<file path="src/rtl/volume_pkg.sv">
// Shared types and default timing constants for the volume step sequencer.
package volume_pkg;

  typedef enum logic [1:0] {
    IDLE,
    FIRST,
    DELAY,
    REPEAT
  } state_t;

  typedef enum logic [1:0] {
    NONE,
    UP,
    DOWN
  } dir_t;

  localparam int DEFAULT_REPEAT_DELAY = 8;
  localparam int DEFAULT_REPEAT_RATE  = 4;

endpackage

</file>
<file path="src/rtl/volume_ctrl_rep_timer.sv">
// Loadable down-counter with a zero flag; pacing for the auto-repeat sequence.
module rep_timer #(
  parameter int W = 3
) (
  input  logic         clk,
  input  logic         reset,
  input  logic         load,
  input  logic [W-1:0] load_value,
  output logic         zero
);

  logic [W-1:0] count;

  // Counts down to zero and parks there until the next load.
  always_ff @(posedge clk) begin
    if (reset) begin
      count <= '0;
    end else if (load) begin
      count <= load_value;
    end else if (count != '0) begin
      count <= count - 1'b1;
    end
  end

  assign zero = (count == '0);

endmodule

</file>
<file path="src/rtl/volume_ctrl.sv">
// Button/remote to up/down step sequencer with auto-repeat and saturation.
// Remote channel is enabled by defining VOLUME_CTRL_REMOTE_EN.
module volume_ctrl
  import volume_pkg::*;
#(
  parameter int WIDTH        = 4,
  parameter int REPEAT_DELAY = DEFAULT_REPEAT_DELAY,
  parameter int REPEAT_RATE  = DEFAULT_REPEAT_RATE
) (
  input  logic             clk,
  input  logic             reset,
  input  logic             btn_up,
  input  logic             btn_down,
  input  logic             rem_valid,
  input  logic             rem_dir,
  output logic             rem_ready,
  input  logic [WIDTH-1:0] volume,
  output logic             up,
  output logic             down
);

  localparam int TMAX = (REPEAT_DELAY > REPEAT_RATE) ? REPEAT_DELAY : REPEAT_RATE;
  localparam int TW   = (TMAX > 2) ? $clog2(TMAX) : 1;
  localparam logic [TW-1:0]    DELAY_LOAD = TW'(REPEAT_DELAY - 1);
  localparam logic [TW-1:0]    RATE_LOAD  = TW'(REPEAT_RATE - 1);
  localparam logic [WIDTH-1:0] VOL_MAX    = '1;

  state_t        state, state_n;
  dir_t          held, held_n, dir;
  logic          step, step_up, t_load, t_zero, last_step;
  logic          remote_ok, remote_up;
  logic [TW-1:0] t_value;

  always_comb begin
    dir = NONE;
    if (btn_up && !btn_down) dir = UP;
    else if (btn_down && !btn_up) dir = DOWN;
  end

`ifdef VOLUME_CTRL_REMOTE_EN
  // Remote may step only from a quiet IDLE, which also enforces 2-cycle spacing.
  assign rem_ready = !reset && (state == IDLE) && !btn_up && !btn_down && !last_step;
  assign remote_ok = rem_valid && rem_ready;
  assign remote_up = rem_dir;
`else
  logic unused_remote;
  assign unused_remote = rem_valid ^ rem_dir ^ last_step;
  assign rem_ready     = 1'b0;
  assign remote_ok     = 1'b0;
  assign remote_up     = 1'b0;
`endif

  // Fresh presses and direction swaps restart the delay; release wins over a due repeat.
  always_comb begin
    state_n = state;
    held_n  = held;
    step    = 1'b0;
    step_up = 1'b0;
    t_load  = 1'b0;
    t_value = DELAY_LOAD;
    if (state != IDLE && dir == NONE) begin
      state_n = IDLE;
      held_n  = NONE;
    end else if (dir != NONE && (state == IDLE || dir != held)) begin
      step    = 1'b1;
      step_up = (dir == UP);
      held_n  = dir;
      t_load  = 1'b1;
      t_value = DELAY_LOAD;
      state_n = FIRST;
    end else if (state == FIRST) begin
      state_n = DELAY;
    end else if ((state == DELAY || state == REPEAT) && t_zero) begin
      step    = 1'b1;
      step_up = (held == UP);
      t_load  = 1'b1;
      t_value = RATE_LOAD;
      state_n = REPEAT;
    end else if (state == IDLE && remote_ok) begin
      step    = 1'b1;
      step_up = remote_up;
    end
  end

  always_ff @(posedge clk) begin
    if (reset) begin
      state     <= IDLE;
      held      <= NONE;
      up        <= 1'b0;
      down      <= 1'b0;
      last_step <= 1'b0;
    end else begin
      state     <= state_n;
      held      <= held_n;
      up        <= step && step_up && (volume != VOL_MAX);
      down      <= step && !step_up && (volume != '0);
      last_step <= step;
    end
  end

  rep_timer #(
    .W(TW)
  ) u_timer (
    .clk       (clk),
    .reset     (reset),
    .load      (t_load),
    .load_value(t_value),
    .zero      (t_zero)
  );

endmodule

</file>
<file path="config.mk">
export PLATFORM = ihp-sg13g2
export DESIGN_NAME = volume_ctrl
export DESIGN_NICKNAME = d
export VERILOG_FILES = /design/src/rtl/volume_pkg.sv /design/src/rtl/volume_ctrl_rep_timer.sv /design/src/rtl/volume_ctrl.sv
export SDC_FILE = /design/constraint.sdc
export NUM_CORES = 1
export LEC_CHECK = 0
export BUFFER_PORTS_ARGS = -buffer_cell sg13g2_buf_2
export CAP_MARGIN = 5
export CORE_AREA = 18 18 81 84
export CTS_BUF_LIST = sg13g2_buf_2
export CTS_CLUSTER_DIAMETER = 200
export CTS_CLUSTER_SIZE = 7
export DETAILED_ROUTE_END_ITERATION = 12
export DIE_AREA = 0 0 99 102
export PLACE_DENSITY_LB_ADDON = 0.2
export SLEW_MARGIN = 20
export SYNTH_ARGS = -nofsm -noshare
export SYNTH_HDL_FRONTEND = slang
export SYNTH_SLANG_ARGS = --single-unit
</file>
<file path="constraint.sdc">
create_clock -name clk -period 1.5 [get_ports clk]
set_input_delay 0.225 -clock clk [delete_from_list [all_inputs] [get_ports clk]]
set_output_delay 0.225 -clock clk [all_outputs]
set_load 0.01 [all_outputs]
</file>
* Yosys cells after proc, flatten, opt, wreduce, memory -nomap -nowiden *
Index checks and enable logic that the tools add are counted.

cells by class
  equal/unequal tests = 7
  reductions and logical operators = 26
  add/subtract/negate cells = 1
  multiplexer cells = 19

operator list
  kind                   number
  $mux W3                6
  $logic_and A1 B1 Y1    9
  $mux W1                9
  $mux W2                4
  $reduce_bool A2 Y1     4
  $eq A2 B1 Y1 const B   3
  $reduce_bool A3 Y1     2
  $eq A2 B2 Y1 const B   2
  $logic_not A2 Y1       2
  $ne A4 B4 Y1 const B   1
  $reduce_bool A4 Y1     1
  $logic_not A1 Y1       3
  $logic_not A3 Y1       1
  $reduce_or A3 Y1       1
  $sub A3 B1 Y3 const B  1
  $logic_or A1 B1 Y1     2
  $ne A2 B2 Y1           1
  $reduce_or A2 Y1       1

storage, ports and cells
  input bits = 10
  logic and storage cells = 59
  output and inout port bits = 3
  register bits after elaboration = 9

* Depth between registers and ports, before layout *
Gate-level depths: netlist of the first run.

  depth after elaboration = 12
  mapped depth = 4
  gate-level depth less buffers = 4

* Hierarchy *
A second synthesis of the first run with hierarchy kept.

second synthesis, totals
  cell total of the unflattened synthesis = 65
  area total of the unflattened synthesis = 961.6 µm²

modules (own cells, without submodules)
  module       seq. area each (µm²)  cells each  times used  area each (µm²)
  volume_ctrl  293.9                 47          1           687.7
  rep_timer    147.0                 18          1           274.0

* Worst setup path before layout of the first run *
No wires, ideal clock.

  kind = register to register
  start point = register u_timer.count[1]
  end point = register up
  path slack = 0.751 ns
  setup time = 0.116 ns
  stages on the path, launching flop included = 5
  required time = 1.384 ns
  data arrival time = 0.633 ns
  clock period less this slack = 0.749 ns
  path buffers = 0
  cells stage by stage = dfrbpq_1 -> nor3_2 -> and4_1 -> a21o_1 -> and2_1

between the ends
  word-level cells in the longest chain between the ends = 8
  elaborated cells between the ends (all ways) = 12
  classes of those cells = 8 x mux; 4 x reduce/logical

ends and longest elaborated chain
  what                                   RTL line                     text
  from (decl)                            volume_ctrl_rep_timer.sv:12  logic [W-1:0] count;
  from (signal assigned)                 volume_ctrl_rep_timer.sv:19  count <= load_value;
  from (signal assigned)                 volume_ctrl_rep_timer.sv:21  count <= count - 1'b1;
  $logic_not A3 Y1 (*)                   volume_ctrl_rep_timer.sv:25  assign zero = (count == '0);
  $logic_and A1 B1 Y1 (*)                volume_ctrl.sv:73            end else if ((state == DELAY || state == REPEAT) && t_zero) begin
  $mux W1                                volume_ctrl.sv:73
  $mux W1                                volume_ctrl.sv:71            end else if (state == FIRST) begin
  $mux W1                                volume_ctrl.sv:64            end else if (dir != NONE && (state == IDLE || dir != held)) begin
  $mux W1                                volume_ctrl.sv:61            if (state != IDLE && dir == NONE) begin
  $logic_and A1 B1 Y1 (*) (2 in series)  volume_ctrl.sv:95            up <= step && step_up && (volume != VOL_MAX);
  to (signal assigned)                   volume_ctrl.sv:95
  to (decl)                              volume_ctrl.sv:18            output logic up,

Every way passes the cells marked *; elsewhere a longest branch is shown, timed or not.
A chain may end at the register's enable or synchronous reset.

* Worst setup path after layout of the first run *
  start point = register held[0]
  end point = register down

between the ends
  word-level cells in the longest chain between the ends = 8
  elaborated cells between the ends (all ways) = 13
  classes of those cells = 2 x eq/ne; 6 x mux; 5 x reduce/logical

ends and longest elaborated chain
  what                                                   RTL line                              text
  from (decl)                                            volume_ctrl.sv:29                     dir_t held, held_n, dir;
  from (signal assigned)                                 volume_ctrl.sv:94                     held <= held_n;
  $eq A2 B1 Y1 / $ne A2 B2 Y1 (equally long branches)    volume_ctrl.sv:75, volume_ctrl.sv:64
  $mux W1 / $logic_or A1 B1 Y1 (equally long branches)   volume_ctrl.sv:73, volume_ctrl.sv:64
  $mux W1 / $logic_and A1 B1 Y1 (equally long branches)  volume_ctrl.sv:71, volume_ctrl.sv:64
  $mux W1                                                volume_ctrl.sv:64
  $mux W1                                                volume_ctrl.sv:61
  $logic_not A1 Y1                                       volume_ctrl.sv:96                     down <= step && !step_up && (volume != '0);
  $logic_and A1 B1 Y1 (*) (2 in series)                  volume_ctrl.sv:96
  to (signal assigned)                                   volume_ctrl.sv:96
  to (decl)                                              volume_ctrl.sv:19                     output logic down

Marks and branches as above.

==> metrics.md, run 1 <==
| Metric | Value |
|---|---|
| CP Cell Sequence | `nor2b_2, a22oi_1, o21ai_1, nor3_1` |
| Fraction of power spent switching nets | `18.85%` |
| CTS Buffer Depth | `2` |
| Main synth FF type | `dfrbpq_1` |
| Hpwl dp | `1180 um` |
| Worst-Margin Slew | `200.0 ps` |
| Maxcap violations | `0` |
| Remaining Overflow, GRT | `0` |
| Routed Antenna Nets | `0` |
| Status | `finished clean` |
| Area post-placement | `1025 um^2` |
| Area leader, netlist | `dfrbpq_1` |
| Die height | `between 100 and 150 um` |
| Synth top area cells | `dfrbpq_1 (49%), o21ai_1 (7.1%), a21o_1 (4.3%)` |
| Clock transition at path regs | `60 ps` |
| DR WL/cell | `18.74 um` |
| Tapcells | `0` |
| TritonCTS clock tree | `done` |
| Endpoints failing setup | `0` |
| Final instance area | `1058 um^2` |
| FF+latch count, synth | `9` |
| Sequential element share of the synthesized area | `roughly 49%` |
| Worst path bufs/invs | `0` |
| Cell Rows | `17` |
| Worst skew pair latency | `160 ps` |
| Final core occ | `a little over a quarter` |
| NetSw | `around 96 uW` |
| Largest net degree at the start of global routing | `7` |
| VDD IR max | `1.215 mV` |
| CP arrival | `960 ps` |
| ANT cells | `0` |
| Final hold vios | `0` |
| Syn_area_per_cell | `15.39 um^2` |
| Metal3 wire len | `649 um` |
| Initial antenna violation count | `0` |
| Post-CTS Hold Buffers | `0` |
| CTS Buf Count | `3` |
| Netlist cell types | `22` |
| Vias | `437` |
| Yosys top cell area share | `49.39%` |
| Top cells by count, synth | `dfrbpq_1 (9), o21ai_1 (7)` |
| Die area | `roughly 10000 um^2` |
| Clock share of power | `18.8%` |
| Die X | `99 um` |
| Slowest stage cell on the critical path | `dfrbpq_1` |
| Max stage delay on crit path | `~220 ps` |
| Slew margin rel. | `92.02%` |
| Startpoint Class | `register` |
| Cell Area, Synth | `just under 900 um^2` |
| GRT Total Usage | `2.420%` |
| Hold crit path type | `primary input to register` |
| RSZ-0062 raised after global routing | `no` |
| Pleak | `between 0.15 and 0.2 uW` |
| First-pass GRT wire length | `2556 um` |
| Setup Buffers After CTS | `0` |
| Placed cell count | `74` |
| Iteration-0 DRC Markers | `23` |
| # DRC | `0` |
| DRT Metal2 WL | `791 um` |
| Area Overhead vs Synth | `18.50%` |
| Cells after Synth | `slightly below 60` |
| Pre-antenna DRT Iters | `2` |
| Most frequent cell after synthesis | `dfrbpq_1` |
| Setup TNS | `0 ps` |
| Pint | `414.7 uW` |
| Post-cts sizing count | `0` |
| Nets@finish | `89` |
| H-tree lvl count | `1` |
| Pins over their slew limit | `0` |
| Finished Layout Cells | `just under 80` |
| Core area | `4010 um^2` |
| Final wirelength | `1462 um` |
| Min Tclk post-route | `929.8 ps` |
| Crit path required time | `1530 ps` |
| Yosys warns | `1` |
| Crit path kind | `register to register` |
| Gpl congestion | `about 0.46` |
| Fraction of layout cells with a size suffix above 1 | `17.95%` |
| Comb pwr share | `around 11%` |
| Routed vias/inst | `5.603` |
| CP endpoint kind | `register` |
| I/O Pins | `13` |
| Family with the most delay on the worst path | `compound AO/OA/AOI/OAI gates` |
| F_max | `roughly 1100 MHz` |
| Pins over their fanout limit | `0` |
| Initial cell density of the core | `22.26%` |
| Crit share post-route | `61.99%` |
| Crit-path max FO | `4` |
| Setup Skew | `11.88 ps` |
| CTS root buf | `buf_2` |
| Reg power frac | `70.1%` |
| Power Density | `483.2 nW/um^2` |
| Clock Sinks | `9` |
| Vias in the first global route | `466` |
| Wire length on Metal4 | `about 21 um` |
| IO Port Bufs | `9` |
-- metal layers --
layer	up-vias	share of wire, %	global-route usage (%)
Metal1	233	-	-
Metal2	200	54	5.736
Metal3	4	44	4.088
Metal4	0	1.4	0
Metal5	-	0	0
-- final timing paths --
check,cells past startpoint,endpoint,from,slack (ps)
max,4,down,held[0],570
min,2,u_timer.count[2],reset,220
max reg2reg,4,down,held[0],570
min reg2reg,2,held[0],held[0],340
-- per-stage QoR --
stage          hold WS, ps  worst slack [ps]  total power [uW]
2_1_floorplan        277.7             750.7             400.3
3_3_place_gp         332.2             551.8             420.8
3_5_place_dp         332.0             547.3             420.7
4_1_cts              212.5             570.8             517.1
5_1_grt              211.6             471.6             538.4
6_report             221.9             570.2             511.2
-- placed cells by master, fill, tap and decap left out, drive strengths merged, types with 2 or more instances in the layout --
cell type and count:
a21o 3, inv 5, tiehi 9, buf 12, a21oi 4, nor3 5, dfrbpq 9, nand2 2
nor2b 5, nor2 4, nand2b 4, o21ai 7, and2 2
-- sequential cells by signal, summed over array words and instances (netlist names) --
signal / flops
up: 1
state: 2
down: 1
u_timer.count: 3
held: 2
-- final cells by class --
cell class | instances | area (um^2)
Clock buffer | 3 | 27.22
Inverter | 4 | 21.77
Multi-Input combinational cell | 42 | 408.2
Timing Repair Buffer | 9 | 81.65
Tie cell | 10 | 72.58
Sequential cell | 9 | 440.9
Clock inverter | 1 | 5.443
Fill cell | 297 | 2952
-- power groups by stage --
stage                     registers, uW  logic, uW  clock network (uW)
after floorplan                     362       38.5                   0
after global placement              363       57.4                   0
after detailed placement            364       56.7                   0
after CTS                           358       57.0                 102
after global routing                360       66.0                 112
final                               358       57.0                95.9
-- kinds of logic (layout without fill, tap and decap cells) --
| group | after synthesis | count (layout) | share of synthesized area (%) |
|---|---|---|---|
| xor gates and xnor gates | 1 | 1 | 1.626 |
| AOI/OAI and AO/OA | 15 | 15 | 16.66 |
| buffers and inverters | 5 | 17 | 3.252 |
| DFF | 9 | 9 | 49.39 |
| other | 2 | 10 | 1.626 |
| and+or+nand+nor | 26 | 26 | 27.44 |
Note: power is estimated with default switching activity, not from simulation.
==> run 2, diff against run 1 <==
- clock period: 1.5 -> 0.9 ns (I/O delays scaled with it)
==> run 2 against run 1 <==
Compared with the run above: maximum frequency rose by 12%; highest routed layer unchanged; total power rose by 71%; utilization rose by 1.9 points; design area rose by 7.0%; die area did not move; register-to-register slack got worse by 500 ps; via count rose by 0.69%; first-iteration DRC count rose to 2.9 times the previous value; non-clock buffer count rose by 8; clock-buffer cell count did not move; critical path type unchanged; critical path depth rose by 1.
==> metrics.md, run 2 (synthesis results as in run 1) <==
| Metric | Value |
|---|---|
| Min Tclk post-route | `832.8 ps` |
| Status | `finished clean` |
| Top reg by flops | `u_timer.count` |
| # fillers | `291` |
| First-pass GRT wire length | `2462 um` |
| Core area | `4010 um^2` |
| I/O Pins | `13` |
| Worst-Margin Slew | `170.4 ps` |
| Pins over their fanout limit | `0` |
| Worst path bufs/invs | `1` |
| Clock Sinks | `9` |
| Vias | `between 400 and 500` |
| Max stage delay on crit path | `210 ps` |
| Pins over their slew limit | `0` |
| Final core occ | `28.24%` |
| CP arrival | `870 ps` |
| Fraction of layout cells with a size suffix above 1 | `approximately 22%` |
| CTS root buf | `buf_2` |
| Routed vias/inst | `5.116` |
| H-tree lvl count | `1` |
| Area Overhead vs Synth | `26.83%` |
| Hpwl dp | `1212 um` |
| Commonest cells after routing, fill and taps aside | `buf_2 (13), tiehi (9), o21ai_1 (7), dfrbpq_1 (7), buf_1 (7)` |
| Max FFs per register | `3` |
| Post-CTS Hold Buffers | `0` |
| Remaining Overflow, GRT | `0` |
| Worst Slack Setup Final | `slightly below 70 ps` |
| Cell Rows | `17` |
| Iteration-0 DRC Markers | `67` |
| Setup Skew | `1.828 ps` |
| Most common cell after layout, fill and taps aside | `buf_2` |
| CTS Buf Count | `3` |
| Slowest stage cell on the critical path | `dfrbpq_2` |
| Worst skew pair latency | `about 160 ps` |
| Largest net degree at the start of global routing | `7` |
| Initial cell density of the core | `22.26%` |
| TritonCTS clock tree | `done` |
| IO Port Bufs | `9` |
| Crit-path max FO | `4` |
| VDD IR max | `2.896 mV` |
| Hold crit path type | `primary input to register` |
| Family with the most delay on the worst path | `simple AND/OR/NAND/NOR gates` |
| GRT Total Usage | `2.336%` |
| Final hold vios | `0` |
| Initial antenna violation count | `0` |
| DR WL/cell | `~18 um` |
| Startpoint Class | `register` |
| Slew margin rel. | `93.20%` |
| ANT cells | `0` |
| Routed Antenna Nets | `0` |
| CP most frequent cell | `nor3_2` |
| Die area | `10100 um^2` |
| Die X | `slightly below 100 um` |
| CP Cell Sequence | `nor3_2, a21o_1, o21ai_1, buf_2, nor3_2` |
| Power Density | `770.0 nW/um^2` |
| Final wirelength | `1541 um` |
| Gpl congestion | `0.4566` |
| Maxcap violations | `0` |
| Tapcells | `0` |
| Crit share post-route | `a little over 90%` |
| # DRC | `0` |
| Pre-antenna DRT Iters | `4` |
| F_max | `1201 MHz` |
| Pleak | `0.1807 uW` |
| Regs by FF count | `u_timer.count x3, held x2, state x2` |
| CTS Buffer Depth | `2` |
| CP endpoint kind | `register` |
| Crit path kind | `register to register` |
| Die height | `102 um` |
| Clock transition at path regs | `60 ps` |
| Vias in the first global route | `419` |
| Crit path required time | `940 ps` |
| Nets@finish | `97` |
| Endpoints failing setup | `0` |
| Setup TNS | `0 ps` |
| Dpl ws | `49.88 ps` |
-- run 2: changes by cell type in the layout (fill, tap and decap cells not counted), sizes merged --
cell | previous run | this run
buf | 12 | 20
-- run 2: timing repair --
| item | 4_1_cts | 5_1_grt |
|---|---|---|
| resized for setup | 0 | 4 |
| endpoints found under the setup margin | 0 | 5 |
| endpoints found under the hold margin | 0 | 0 |
| setup buffers | 0 | 5 |
-- run 2: final timing paths --
path	startpoint	endpoint	slack, ps	depth (start not counted)
hold reg to reg	held[0]	held[0]	340	2
setup / recovery	u_timer.count[2]	down	70	5
setup reg to reg	u_timer.count[2]	down	70	5
hold / removal	reset	u_timer.count[2]	130	2
-- run 2: metal layers --
metal   routed length [um]  vias up  track usage, %
Metal5                   0        -               0
Metal4                  23        0               0
Metal3                 639        7           3.530
Metal2                 878      185           6.065
Metal1                   -      248               -
-- run 2: where the power goes --
group	total, uW	internal (uW)	switching, uW
registers	594	580	13.9
clock network	156	69.5	86.3
logic	121	57.8	63.6
total	872	708	164
-- run 2: metrics by stage --
step / cell area, um^2 / power (uW) / instances / hold slack [ps]
floorplan: 950.7 / 667.2 / 66 / 187.7
global placement: 1047 / 707.6 / 77 / 304.4
global route: 1132 / 921.8 / 86 / 114.0
CTS: 1080 / 868.5 / 81 / 124.9
detailed placement: 1047 / 709.1 / 77 / 300.9
finish: 1132 / 871.8 / 86 / 130.7
-- run 2: layout make-up --
class                   instances  area, um^2  share of cell area, %
clock buffers                   3       27.22                  2.404
tie cells                      10       72.58                  6.410
repair buffers                 17       141.5                  12.50
multi-input cells              42       419.1                  37.02
inverters                       4       21.77                  1.923
flip-flops and latches          9       444.5                  39.26
clock inverters                 1       5.443                 0.4808
-- run 2: worst reg2reg max path, stage delays in order, from the launching register on --
cell      delay (ps)
dfrbpq_2         210
nor3_2           130
a21o_1           130
o21ai_1           70
buf_2            100
nor3_2            80
==> run 3, diff against run 2 <==
- HOLD_SLACK_MARGIN: not set -> 0.15
==> run 3 against run 2 <==
Compared with the run above: critical path depth stayed put; global-route usage increased by 0.073 points; clock-buffer cell count unchanged; sequential power barely moved; combinational power grew 6%; cell count grew 2.3%; critical endpoint unchanged; design area increased by 2.9%; sequential share of layout area down 1.1 points; flip-flop and latch count unchanged; largest power group unchanged; clock power about the same.
==> metrics.md, run 3 (synthesis results as in run 1) <==
| Metric | Value |
|---|---|
| I/O Pins | `13` |
| DRT Metal2 WL | `913 um` |
| Largest net degree at the start of global routing | `7` |
| Top reg by flops | `u_timer.count` |
| Initial antenna violation count | `0` |
| Vias in the first global route | `between 400 and 500` |
| Die height | `102 um` |
| Setup Skew | `1.634 ps` |
| CP arrival | `870 ps` |
| DR WL/cell | `18.28 um` |
| Nets@finish | `~100` |
| Status | `finished clean` |
| Die X | `between 90 and 100 um` |
| CP endpoint kind | `register` |
| Final hold vios | `0` |
| Vias | `445` |
| Max FFs per register | `3` |
| Worst Hold Depth | `3` |
| Hold_ws | `approximately 200 ps` |
| Hold crit path type | `primary input to register` |
| Crit share post-route | `~93%` |
| Metal3 wire len | `677 um` |
| Fraction of layout cells with a size suffix above 1 | `about 22%` |
| FF-to-FF path depth | `5` |
| Routed Antenna Nets | `0` |
| GRT Total Usage | `around 2.4%` |
| Crit path required time | `940 ps` |
| Pleak | `0.1792 uW` |
| Worst path bufs/invs | `1` |
| Clock transition at path regs | `60 ps` |
| First-pass GRT wire length | `2548 um` |
| Hpwl dp | `1212 um` |
| Family with the most delay on the worst path | `simple AND/OR/NAND/NOR gates` |
| Startpoint Class | `register` |
| Die area | `10100 um^2` |
| H-tree lvl count | `1` |
| Pre-antenna DRT Iters | `2` |
| # DRC | `0` |
| Endpoints failing setup | `0` |
| Remaining Overflow, GRT | `0` |
| Wire length on Metal4 | `18 um` |
| Power Density | `753.9 nW/um^2` |
| Maxcap violations | `0` |
| Commonest cells after routing, fill and taps aside | `buf_2 (13), tiehi (9), o21ai_1 (7), dfrbpq_1 (7), buf_1 (7)` |
| Routed vias/inst | `around 5.1` |
| TritonCTS clock tree | `done` |
| Worst skew pair latency | `160 ps` |
| CTS Buf Count | `3` |
| Slew margin rel. | `93.20%` |
| Pins over their fanout limit | `0` |
| IO Port Bufs | `9` |
| Initial cell density of the core | `22.26%` |
| Tapcells | `0` |
| Slowest stage cell on the critical path | `dfrbpq_2` |
| CP Depth | `5` |
| Min Tclk post-route | `833.3 ps` |
| Most common cell after layout, fill and taps aside | `buf_2` |
| Core area | `4010 um^2` |
| Final wirelength | `1609 um` |
| Iteration-0 DRC Markers | `61` |
| Clock Sinks | `9` |
| Area Overhead vs Synth | `30.49%` |
| CP most frequent cell | `nor3_2` |
| Area post-placement | `1047 um^2` |
| Final instance area | `1165 um^2` |
| Gpl congestion | `approximately 0.46` |
| CTS root buf | `buf_2` |
| CP Cell Sequence | `nor3_2, a21o_1, o21ai_1, buf_2, nor3_2` |
| Pins over their slew limit | `0` |
| VDD IR max | `2.896 mV` |
| Max stage delay on crit path | `210 ps` |
| Crit path kind | `register to register` |
| Crit-path max FO | `4` |
| F_max | `1200 MHz` |
| ANT cells | `0` |
| Regs by FF count | `u_timer.count x3, held x2, state x2` |
| Worst-Margin Slew | `170.4 ps` |
| CTS Buffer Depth | `2` |
| Cell Rows | `17` |
-- run 3: cell types whose count changed in the layout (fill, tap and decap cells not counted), sizes merged --
cell	change
dlygate4sd3	+2
-- run 3: timing repair --
item                                   CTS  global route
hold buffers                             2             0
gates resized for setup                  0             4
setup endpoints to repair                0             5
setup buffers                            0             5
endpoints found under the hold margin    2             0
-- run 3: cell type report --
type	count	area [um^2]
Fill cell	291	2845
Sequential cell	9	444.5
Multi-Input combinational cell	42	419.1
Timing Repair Buffer	19	174.2
Tie cell	10	72.58
Clock buffer	3	27.22
Inverter	4	21.77
Clock inverter	1	5.443
-- run 3: power breakdown --
part / internal [uW] / switching [uW] / total, uW
combinational: 62.4 / 65.2 / 128
sequential: 580 / 14.0 / 594
clock: 69.5 / 86.5 / 156
total: 712 / 166 / 878
-- run 3: layer usage --
metal	track usage [%]	vias up	share of wire, %
Metal1	-	252	-
Metal2	6.206	187	57
Metal3	3.679	6	42
Metal4	0	0	1.1
Metal5	0	-	0
-- run 3: path summary, 6_finish.rpt --
kind,from,end,slack [ps]
max,u_timer.count[2],down,70
min,volume[2],down,200
max reg2reg,u_timer.count[2],down,70
min reg2reg,held[0],held[0],340
-- run 3: metrics by stage --
step / utilization, % / std cells / TNS (ps) / total power [uW] / setup WS, ps
after detailed placement: 26.11 / 77 / 0 / 709.1 / 49.88
after global placement: 26.11 / 77 / 0 / 707.6 / 61.54
after CTS: 27.74 / 83 / 0 / 874.0 / 41.84
after global routing: 29.05 / 88 / -49.19 / 927.5 / -21.09
after floorplan: - / 66 / 0 / 667.2 / 150.7
final: 29.05 / 88 / 0 / 878.2 / 66.66
-- run 3: worst reg2reg max path: stages, from the launching register on --
cell	delay (ps)
dfrbpq_2	210
nor3_2	130
a21o_1	130
o21ai_1	70
buf_2	100
nor3_2	80
